[src/rtl/loader_pkg.sv]
// Shared types for the instruction-memory loader: FSM state encoding and word geometry.
// No logic; no latency; no flow control.
package loader_pkg;

  localparam int BYTES_PER_WORD = 4;

  typedef enum logic [1:0] {
    ST_IDLE     = 2'd0,
    ST_ASSEMBLE = 2'd1,
    ST_WRITE    = 2'd2,
    ST_DONE     = 2'd3
  } loader_state_t;

endpackage

[src/rtl/byte_packer.sv]
// Packs little-endian bytes into 32-bit words; word_ready flags the byte that completes a word.
// Latency: word_out is combinational on the completing byte. Backpressure: caller gates accept.
module byte_packer
  import loader_pkg::*;
(
  input  logic        clk,
  input  logic        rst,
  input  logic        clear,
  input  logic        accept,
  input  logic [7:0]  byte_in,
  output logic        word_ready,
  output logic [31:0] word_out
);

  localparam int IDX_W = $clog2(BYTES_PER_WORD);

  logic [IDX_W-1:0] byte_idx;
  logic [31:0]      shift_q;

  // Newest byte enters at the top, so after four shifts byte 0 sits in [7:0].
  assign word_out   = {byte_in, shift_q[31:8]};
  assign word_ready = accept && (byte_idx == IDX_W'(BYTES_PER_WORD - 1));

  always_ff @(posedge clk or posedge rst) begin
    if (rst) begin
      byte_idx <= '0;
      shift_q  <= '0;
    end else if (clear) begin
      byte_idx <= '0;
      shift_q  <= '0;
    end else if (accept) begin
      byte_idx <= byte_idx + 1'b1;
      shift_q  <= word_out;
    end
  end

endmodule

[src/rtl/instr_mem_loader.sv]
// Streams program bytes into instruction memory one 32-bit word at a time; INSTR_LOADER_CHECKSUM_EN adds an XOR checksum.
// Latency: write strobe the cycle after a word's 4th byte; done_out two cycles after the last write.
// Backpressure: byte_ready_out is high only while assembling; bytes offered at other times are not consumed.
module instr_mem_loader
  import loader_pkg::*;
#(
  parameter int ADDR_WIDTH_POW = 6,
  parameter int ADDR_WIDTH     = 1 << ADDR_WIDTH_POW,
  parameter int MEM_DEPTH_POW  = 10,
  parameter int MEM_DEPTH      = 1 << MEM_DEPTH_POW
) (
  input  logic                   clk,
  input  logic                   rst,
  input  logic                   start_in,
  input  logic [MEM_DEPTH_POW:0] num_words_in,
  input  logic [7:0]             byte_in,
  input  logic                   byte_valid_in,
  output logic                   byte_ready_out,
  output logic                   wr_en_out,
  output logic [ADDR_WIDTH-1:0]  wr_addr_out,
  output logic [31:0]            wr_data_out,
  output logic                   busy_out,
  output logic                   done_out,
  output logic                   error_out,
  output logic [31:0]            checksum_out
);

  localparam int               IDX_W       = MEM_DEPTH_POW + 1;
  localparam logic [IDX_W-1:0] DEPTH_LIMIT = IDX_W'(MEM_DEPTH);

  loader_state_t    state;
  logic [IDX_W-1:0] word_idx;
  logic [IDX_W-1:0] word_cnt;
  logic [IDX_W-1:0] word_idx_nxt;
  logic             accept;
  logic             load_start;
  logic             word_ready;
  logic [31:0]      packed_word;

  assign accept       = byte_valid_in & byte_ready_out;
  assign load_start   = (state == ST_IDLE) && start_in &&
                        (num_words_in != '0) && (num_words_in <= DEPTH_LIMIT);
  assign word_idx_nxt = word_idx + 1'b1;

  byte_packer u_packer (
    .clk        (clk),
    .rst        (rst),
    .clear      (load_start),
    .accept     (accept),
    .byte_in    (byte_in),
    .word_ready (word_ready),
    .word_out   (packed_word)
  );

  always_ff @(posedge clk or posedge rst) begin
    if (rst) begin
      state          <= ST_IDLE;
      word_idx       <= '0;
      word_cnt       <= '0;
      byte_ready_out <= 1'b0;
      wr_en_out      <= 1'b0;
      wr_addr_out    <= '0;
      wr_data_out    <= '0;
      busy_out       <= 1'b0;
      done_out       <= 1'b0;
      error_out      <= 1'b0;
    end else begin
      wr_en_out <= 1'b0;
      done_out  <= 1'b0;
      case (state)
        ST_IDLE: begin
          if (start_in) begin
            if (num_words_in > DEPTH_LIMIT) begin
              error_out <= 1'b1;
            end else if (num_words_in == '0) begin
              state <= ST_DONE;
            end else begin
              word_cnt       <= num_words_in;
              word_idx       <= '0;
              error_out      <= 1'b0;
              byte_ready_out <= 1'b1;
              busy_out       <= 1'b1;
              state          <= ST_ASSEMBLE;
            end
          end
        end
        ST_ASSEMBLE: begin
          // Outputs are loaded on the completing byte so the strobe lines up with WRITE.
          if (word_ready) begin
            byte_ready_out <= 1'b0;
            wr_en_out      <= 1'b1;
            wr_addr_out    <= ADDR_WIDTH'({word_idx, 2'b00});
            wr_data_out    <= packed_word;
            state          <= ST_WRITE;
          end
        end
        ST_WRITE: begin
          word_idx <= word_idx_nxt;
          if (word_idx_nxt == word_cnt) begin
            busy_out <= 1'b0;
            state    <= ST_DONE;
          end else begin
            byte_ready_out <= 1'b1;
            state          <= ST_ASSEMBLE;
          end
        end
        ST_DONE: begin
          done_out <= 1'b1;
          state    <= ST_IDLE;
        end
        default: state <= ST_IDLE;
      endcase
    end
  end

`ifdef INSTR_LOADER_CHECKSUM_EN
  always_ff @(posedge clk or posedge rst) begin
    if (rst) begin
      checksum_out <= '0;
    end else if (load_start) begin
      checksum_out <= '0;
    end else if (state == ST_WRITE) begin
      checksum_out <= checksum_out ^ wr_data_out;
    end
  end
`else
  assign checksum_out = '0;
`endif

endmodule

[config.mk]
export PLATFORM = asap7
export DESIGN_NAME = instr_mem_loader
export DESIGN_NICKNAME = d
export VERILOG_FILES = /design/src/rtl/loader_pkg.sv /design/src/rtl/byte_packer.sv /design/src/rtl/instr_mem_loader.sv
export SDC_FILE = /design/constraint.sdc
export NUM_CORES = 1
export LEC_CHECK = 0
export BUFFER_PORTS_ARGS = -buffer_cell BUFx2_ASAP7_75t_R
export CAP_MARGIN = 20
export CORE_ASPECT_RATIO = 2
export CORE_MARGIN = 1
export CORE_UTILIZATION = 45
export CORNER = BC
export CTS_BUF_LIST = BUFx4_ASAP7_75t_R BUFx8_ASAP7_75t_R BUFx16f_ASAP7_75t_R
export CTS_CLUSTER_DIAMETER = 25
export DETAILED_ROUTE_END_ITERATION = 16
export PLACE_DENSITY = 0.71
export SKIP_LAST_GASP = 1
export SYNTH_ARGS = -nofsm -noshare
export SYNTH_HDL_FRONTEND = slang
export SYNTH_SLANG_ARGS = --single-unit
[constraint.sdc]
# times in ps, capacitances in fF
create_clock -name clk -period 500 [get_ports clk]
set_clock_uncertainty 5 [all_clocks]
set_input_delay 125 -clock clk [delete_from_list [all_inputs] [get_ports clk]]
set_output_delay 125 -clock clk [all_outputs]
set_load 0.5 [all_outputs]
==> results of run 1 <==
==> worst min-delay path: cells and delay by family (launching register included) <==
| family | cells | cell delay [ps] |
|---|---|---|
| AO/OA/AOI/OAI | 1 | 11 |
| flip-flops | 1 | 44 |
| AND/OR/NAND/NOR | 1 | 7 |
==> path summary, 6_finish.rpt <==
kind	startpoint	slack, ps	cells past startpoint	to
max	num_words_in[7]	180	7	u_packer.shift_q[13]
min	u_packer.shift_q[18]	41	2	wr_data_out[10]
max reg2reg	byte_ready_out	198	7	wr_addr_out[9]
min reg2reg	u_packer.shift_q[18]	41	2	wr_data_out[10]
max in group asynchronous	rst	298	3	u_packer.shift_q[30]
min in group asynchronous	rst	98	2	wr_en_out
==> cells by family after synthesis <==
group	count (synthesis)
compound gates	130
xor+xnor	16
buf+inv	188
flops	98
other cells	2
simple gates	107
==> registers in the layout (all words and copies together) (netlist names) <==
register and flops:
word_cnt 11, busy_out 1, word_idx 11, wr_en_out 1, u_packer.byte_idx 2, wr_addr_out 11, u_packer.shift_q 24, error_out 1
done_out 1, wr_data_out 32, state 2, byte_ready_out 1
==> area by class of cell <==
| type | instances | area, µm² | share of cell area |
|---|---|---|---|
| tie cells | 183 | 8.00 | 0.0930 |
| inverters | 78 | 3.44 | 0.0400 |
| flip-flops and latches | 98 | 37.1 | 0.432 |
| well taps | 134 | 3.91 | 0.0454 |
| repair buffers | 75 | 5.60 | 0.0651 |
| clock inverters | 5 | 0.758 | 0.00881 |
| multi-input cells | 253 | 26.0 | 0.302 |
| clock buffers | 11 | 1.20 | 0.0139 |
==> per-layer routing <==
metal  GRT usage  wire length, µm
M6             0                0
M7             0                0
M5        0.0299               66
M3         0.159              695
M2         0.138              418
M4        0.0340              149
==> layout by cell type (no fill, tap or decap), drive strengths merged, types with 9 or more instances in the layout <==
cell type	netlist	final
XNOR2	12	12
BUF	110	86
OA211	27	27
TIELO	1	85
OR2	9	9
OA21	59	59
NAND2	58	58
DFFASRHQN	98	98
TIEHI	1	98
AO21	28	28
INV	78	82
OR4	10	10
==> power by group <==
group          internal, µW  leakage (µW)  switching, µW
clock                  66.2       0.00136            107
sequential              494        0.0116           89.0
combinational           310        0.0240            230
==> through the flow <==
stage	std cells	instance area [µm²]	setup slack (ps)	hold WS, ps	total power (µW)
2_1_floorplan	722	82.7	184	40.5	1030
3_3_place_gp	821	84.1	137	42.6	1130
3_5_place_dp	821	84.1	132	42.5	1140
4_1_cts	837	86.0	182	41.0	1300
5_1_grt	837	86.0	173	42.6	1340
6_report	837	86.0	180	40.7	1300
==> flow_summary.yaml, run 1 <==
detailed_routing:
  dr.pass1.iters: 2
  post_drt_via_cell_ratio: 5.62
  drc: 0
  vias: 4700
  drt_iter0_drc: 147
  wl_per_cell_um: 1.59
  ant_nets: 0
  drt_wl_total_um: 1330
yosys:
  synth_most_common_cell: "BUFx2"
  ys_warn_count: 1
  seq_area_frac_synth: 0.497
  netlist.area_leader.share: 0.497
  synthTopCellsByCount: "107 x BUFx2, 98 x DFFASRHQNx1, 77 x INVx1"
  ys_top_cells_by_area: "DFFASRHQNx1 50%, BUFx2 10%, OA21x2 8.1%"
  async_flop_share: 1.00
  avgSynthCellArea_um2: 0.138
  synthSimpleGateAreaFrac: 0.130
  synthFlopType: "DFFASRHQNx1"
  ys_types: 32
  synth_compound_area_frac: 0.183
  netlist_area_um2: 74.8
  synth-seq-cells: 98
  netlist.top_cell.by_area: "DFFASRHQNx1"
  synth_comb_area_leader: "compound AO/OA/AOI/OAI gates"
  synthXorXnorAreaFrac: 0.0345
  synthCells: 541
  synthAdderAreaFrac: 0
floorplan:
  initial_core_util: 0.456
  row_count: 67
  pin_count: 156
  die_h_um: 20.2
  die_w_um: 11.1
  coreArea_um2: 164
  dieArea_um2: 225
clock_network:
  cts.reportedPaths.clkPinSlew_ps: 22
  cts_tree: "done"
  ctsHoldBuffers: 0
  clockRootBuffer: "BUFx4"
  ctsHtreeMaxLevel: 3
  cts_buffer_depth: 2
  post-cts-setup-buffers: 0
  cts_inserted_buffers: 9
  cts.repair.resized: 0
  cts_sinks: 98
  clk_latency_ps: 50
setup_path:
  critPathMaxFanout: 28
  arrival_ps: 350
  worst_path_most_repeated_cell: "OR4x1"
  cp_top_family: "simple AND/OR/NAND/NOR gates"
  critical_path.startpoint_type: "input pin"
  crit_buf_inv: 2
  cp_cell_sequence: "BUFx2 -> OR4x1 -> OR4x1 -> XNOR2x2 -> NAND2x1 -> BUFx3 -> OA211x2"
  max_stage_delay_ps: 55
  slowest_stage: "NAND2x1"
  path_class: "input pin to register"
  crit_path_end_kind: "register"
  worst_ep_required_time_ps: 530
power_and_ir_drop:
  leakagePower_uw: 0.0370
  powerDensity_nw_per_um2: 15100
  ir_drop_v: 0.00294
timing:
  finalSetupTns_ps: 0
  drv_slew: 0
  min_period_ps: 320
  worst_slew_pin_slew_ps: 217
  hold_viol: 0
  rsz0062_at_grt: "no"
  slew_headroom: 0.320
  fmax_ghz: 3.13
  timing.final.crit_share: 0.640
  setup_viol: 0
cells_and_area:
  fillers: 915
  diodes: 0
  area_delta_synth_final_pct: 15.0
  fin_nets: 721
  final_core_util: 0.524
  drive_above_1_share: 0.297
grt:
  grt_pass1_vias: 4650
  grt_first_pass_wirelength_um: 2160
  grt_max_degree: 59
  grt_usage: 0.0741
  grt_overflow_total: 0
place:
  dp_hpwl_um: 1020
  io_buffers: 70
  gp_congestion: 0.535
job:
  maxCapViolCount: 0
run_status:
  status: "finished clean"
min_path:
  min_path_type: "register to register"
Note: power is estimated with default switching activity, not from simulation.
==> run 2, diff against run 1 <==
--- a/config.mk
+++ b/config.mk
@@ -14,7 +14,7 @@
 export CTS_BUF_LIST = BUFx4_ASAP7_75t_R BUFx8_ASAP7_75t_R BUFx16f_ASAP7_75t_R
 export CTS_CLUSTER_DIAMETER = 25
 export DETAILED_ROUTE_END_ITERATION = 16
-export PLACE_DENSITY = 0.71
+export PLACE_DENSITY = 0.73
 export SKIP_LAST_GASP = 1
 export SYNTH_ARGS = -nofsm -noshare
 export SYNTH_HDL_FRONTEND = slang
==> constraint.sdc (replaced) <==
# times in ps, capacitances in fF
create_clock -name clk -period 280 [get_ports clk]
set_clock_uncertainty 5 [all_clocks]
set_input_delay 70 -clock clk [delete_from_list [all_inputs] [get_ports clk]]
set_output_delay 70 -clock clk [all_outputs]
set_load 0.5 [all_outputs]
==> flow_summary.yaml, run 2 (synthesis results as in run 1) <==
setup_path:
  path_class: "register to register"
  reg2reg_slack_ps: 16
  cp_cell_sequence: "OR4x1 -> OR4x1 -> XNOR2x1 -> OR5x1 -> OR4x1 -> AOI221x1"
  cp_top_family: "simple AND/OR/NAND/NOR gates"
  slowest_stage: "OR4x1"
  worst_path_most_repeated_cell: "OR4x1"
  crit_path_end_kind: "register"
  crit_buf_inv: 0
  critical_path.startpoint_type: "register"
  critPathMaxFanout: 11
  worst_ep_required_time_ps: 312
  max_stage_delay_ps: 56
  arrival_ps: 296
clock_network:
  cts_tree: "done"
  ctsHoldBuffers: 0
  cts_sinks: 98
  ctsHtreeMaxLevel: 3
  cts_buffer_depth: 2
  clockRootBuffer: "BUFx4"
  cts.reportedPaths.clkPinSlew_ps: 20
  clk_latency_ps: 49
  cts.repair.resized: 0
  cts_inserted_buffers: 9
  post-cts-setup-buffers: 0
cells_and_area:
  fin_nets: 734
  fin_cells: 849
  largest_register_ffs: 32
  top_register: "wr_data_out"
  layout_common_cells: "98 x DFFASRHQNx1, 98 x TIEHIx1, 85 x TIELOx1, 76 x INVx1, 70 x BUFx2"
  area_delta_synth_final_pct: 16.0
  final_core_util: 0.529
  multi_input_area_um2: 26.0
  reg.largest.list: "wr_data_out x32, u_packer.shift_q x24"
  drive_above_1_share: 0.309
  fillers: 950
  diodes: 0
  regArea_um2: 37.1
grt:
  grt_first_pass_wirelength_um: 2200
  grt_overflow_total: 0
  grt_max_degree: 39
  grt_usage: 0.0755
  grt_pass1_vias: 4753
timing:
  timing.final.crit_share: 0.942
  rsz0062_at_grt: "no"
  slew_headroom: 0.683
  setup_viol: 0
  hold_viol: 0
  fmax_ghz: 3.79
  finalSetupTns_ps: 0
  drv_slew: 0
  worst_slew_pin_slew_ps: 102
  min_period_ps: 264
  whs_ps: 29.8
detailed_routing:
  ant_nets: 0
  drt_wl_total_um: 1380
  m3_length_um: 740
  dr.pass1.iters: 4
  routed.top_layer: "M5"
  m4_length_um: 135
  post_drt_via_cell_ratio: 5.61
  drc: 0
  vias: 4765
  wl_m2_um: 422
  drt_iter0_drc: 46
  wl_per_cell_um: 1.63
min_path:
  min_path_type: "input pin to register"
floorplan:
  die_w_um: 11.1
  initial_core_util: 0.456
  row_count: 67
  coreArea_um2: 164
  dieArea_um2: 225
  die_h_um: 20.2
  pin_count: 156
power_and_ir_drop:
  power_uw: 2310
  powerDensity_nw_per_um2: 26700
  leakagePower_uw: 0.0383
  ir_drop_v: 0.00534
job:
  maxCapViolCount: 0
place:
  placed_cells: 834
  gp_congestion: 0.547
  io_buffers: 70
  dp_hpwl_um: 1090
run_status:
  status: "finished clean"
## run 2: layout make-up
class	instances	share of cell area
clock buffers	11	0.0138
clock inverters	4	0.00370
inverters	78	0.0396
multi-input cells	253	0.299
flip-flops and latches	98	0.428
well taps	134	0.0450
tie cells	183	0.0922
repair buffers	88	0.0783
## run 2: per-stage QoR
step / cell area [µm²] / worst slack, ps
detailed placement: 85.3 / 14.4
CTS: 86.8 / 17.6
global placement: 85.3 / 18.5
finish: 86.8 / 16.3
global route: 86.8 / 12.0
floorplan: 82.7 / 19.3
## run 2: path summary, 6_finish.rpt
kind                                        end  depth (start not counted)                 start
max                                    state[1]                          6           word_idx[3]
min                                 word_cnt[3]                          2       num_words_in[3]
max reg2reg                            state[1]                          6           word_idx[3]
min reg2reg                     wr_data_out[21]                          2  u_packer.shift_q[29]
max in group asynchronous  u_packer.shift_q[13]                          3                   rst
min in group asynchronous        wr_addr_out[9]                          2                   rst
## run 2: layer usage
layer / vias to the layer above / track usage
M1: 1805 / -
M2: 2615 / 0.136
M3: 270 / 0.167
M4: 75 / 0.0302
M5: 0 / 0.0335
M6: 0 / 0
M7: - / 0
## run 2: report_power, final
| group | leakage, µW | total [µW] | internal (µW) | switching, µW |
|---|---|---|---|---|
| combinational | 0.0255 | 998 | 568 | 430 |
| clock | 0.00114 | 284 | 110 | 174 |
| sequential | 0.0116 | 1030 | 882 | 150 |
==> run 3, diff against run 2 <==
--- a/config.mk
+++ b/config.mk
@@ -5,6 +5,8 @@
 export SDC_FILE = /design/constraint.sdc
 export NUM_CORES = 1
 export LEC_CHECK = 0
+export ABC_AREA = 1
+export ABC_CLOCK_PERIOD_IN_PS = 280
 export BUFFER_PORTS_ARGS = -buffer_cell BUFx2_ASAP7_75t_R
 export CAP_MARGIN = 20
 export CORE_ASPECT_RATIO = 2
==> flow_summary.yaml, run 3 <==
setup_path:
  crit_buf_inv: 1
  r2r-end: "state[1]"
  r2r_cells: 10
  path_class: "register to register"
  worst_ep_required_time_ps: 310
  critical_path.startpoint_type: "register"
  cp_top_family: "simple AND/OR/NAND/NOR gates"
  max_stage_delay_ps: 60
  crit_path_end_kind: "register"
  slowest_stage: "DFFASRHQNx1"
  worst_path_most_repeated_cell: "NAND2x2"
  cp_cell_sequence: "NOR2x2 -> NAND3x1 -> NOR3x1 -> NOR2x1 -> OAI21x1 -> NAND2x1 -> NAND2x2 -> INVx3 -> NAND2x2 -> AOI21x1"
  arrival_ps: 272
  r2r_start: "word_idx[1]"
  critPathMaxFanout: 5
  reg2reg_slack_ps: 38
yosys:
  synth_most_common_cell: "BUFx2"
  synthCells: 613
  ys_types: 29
  seq_area_frac_synth: 0.471
  avgSynthCellArea_um2: 0.129
  synthFlopType: "DFFASRHQNx1"
  ys_top_cells_by_area: "DFFASRHQNx1 47%, BUFx2 10%, AO21x1 8.9%"
  netlist_area_um2: 78.9
  netlist.area_leader.share: 0.471
  ys_warn_count: 1
  synthTopCellsByCount: "110 x BUFx2, 99 x INVx1, 98 x DFFASRHQNx1"
  synth-seq-cells: 98
  async_flop_share: 1.00
  netlist.top_cell.by_area: "DFFASRHQNx1"
timing:
  setup_viol: 0
  drv_slew: 0
  timing.final.crit_share: 0.864
  setup_slack_ps: 38.0
  worst_slew_pin_slew_ps: 133
  finalSetupTns_ps: 0
  hold_viol: 0
  fmax_ghz: 4.13
  slew_headroom: 0.583
  rsz0062_at_grt: "no"
  min_period_ps: 242
place:
  gp_congestion: 0.534
  dpl_cell_area_um2: 88.8
  pre_cts_ws_ps: 30.6
  dp_hpwl_um: 1050
  placed_cells: 902
  io_buffers: 70
cells_and_area:
  final_core_util: 0.522
  fin_nets: 798
  drive_above_1_share: 0.204
  final_area_um2: 90.4
  layout_common_cells: "98 x INVx1, 98 x DFFASRHQNx1, 98 x TIEHIx1, 85 x TIELOx1, 80 x AO21x1"
  area_delta_synth_final_pct: 14.5
  reg.largest.list: "wr_data_out x32, u_packer.shift_q x24"
  fin_cells: 918
  top_register: "wr_data_out"
  diodes: 0
  largest_register_ffs: 32
detailed_routing:
  drt_iter0_drc: 157
  drc: 0
  dr.pass1.iters: 4
  m3_length_um: 665
  wl_per_cell_um: 1.48
  m4_length_um: 106
  vias: 4985
  wl_m2_um: 492
  post_drt_via_cell_ratio: 5.43
  ant_nets: 0
  drt_wl_total_um: 1360
clock_network:
  ctsHtreeMaxLevel: 3
  cts_tree: "done"
  cts_inserted_buffers: 9
  cts_buffer_depth: 2
  clk_latency_ps: 49
  cts.repair.resized: 0
  post-cts-setup-buffers: 0
  cts_sinks: 98
  cts.reportedPaths.clkPinSlew_ps: 21
  ctsHoldBuffers: 0
  clockRootBuffer: "BUFx4"
floorplan:
  pin_count: 156
  die_w_um: 11.4
  row_count: 69
  coreArea_um2: 173
  dieArea_um2: 236
  initial_core_util: 0.456
  die_h_um: 20.7
power_and_ir_drop:
  leakagePower_uw: 0.0391
  internal_power_uw: 1250
  clock_power_share: 0.142
  pwr-share-comb: 0.438
  powerDensity_nw_per_um2: 22000
  power_switching_share: 0.371
  switchingPower_uw: 739
  ir_drop_v: 0.00520
  power_frac_seq: 0.420
grt:
  grt_usage: 0.0716
  grt_first_pass_wirelength_um: 2200
  grt_pass1_vias: 4844
  grt_max_degree: 49
  grt_overflow_total: 0
min_path:
  hold_depth: 2
  hold_end: "word_cnt[6]"
  min_path_type: "input pin to register"
  hp-start: "num_words_in[6]"
run_status:
  status: "finished clean"
job:
  maxCapViolCount: 0
==> run 3: cell families after synthesis <==
family,Yosys count,share of synthesized area
AO/OA/AOI/OAI,113,0.137
XOR/XNOR,8,0.0164
buffers and inverters,215,0.162
flip-flops,98,0.471
other,2,0.00111
AND/OR/NAND/NOR,177,0.212
==> run 3: worst max-delay path by stage <==
stage,to,cells after the start,startpoint
6_report,state[1],10,word_idx[1]
5_1_grt,state[1],10,word_idx[2]
4_1_cts,state[1],10,word_idx[1]
3_5_place_dp,word_cnt[4],9,num_words_in[9]
3_3_place_gp,word_cnt[8],9,num_words_in[9]
2_1_floorplan,busy_out,1,rst
==> run 3: final cells by class <==
type	count	area [µm²]
Fill cell	975	82.7
Sequential cell	98	37.1
Multi-Input combinational cell	298	28.9
Tie cell	183	8.00
Timing Repair Buffer	81	6.12
Inverter	104	4.65
Tap cell	138	4.02
Clock buffer	11	1.20
Clock inverter	5	0.350
==> run 3: power by group through the flow <==
stage / Sequential (µW) / Combinational (µW) / Clock (µW)
floorplan: 840 / 749 / 0
global placement: 849 / 866 / 0
detailed placement: 851 / 876 / 0
CTS: 837 / 879 / 289
global route: 846 / 924 / 302
finish: 835 / 873 / 283
==> run 3: per-layer routing <==
| metal | share of wire | track usage | vias up |
|---|---|---|---|
| M7 | 0 | 0 | - |
| M6 | 0 | 0 | 0 |
| M5 | 0.066 | 0.0329 | 0 |
| M4 | 0.078 | 0.0235 | 117 |
| M3 | 0.49 | 0.139 | 271 |
| M2 | 0.36 | 0.158 | 2655 |
| M1 | - | - | 1942 |
==> run 3: through the flow <==
step / hold slack, ps / power, µW
6_report: 28.7 / 1990
2_1_floorplan: 33.3 / 1590
3_3_place_gp: 34.4 / 1710
5_1_grt: 25.8 / 2070
4_1_cts: 27.9 / 2000
3_5_place_dp: 35.6 / 1730
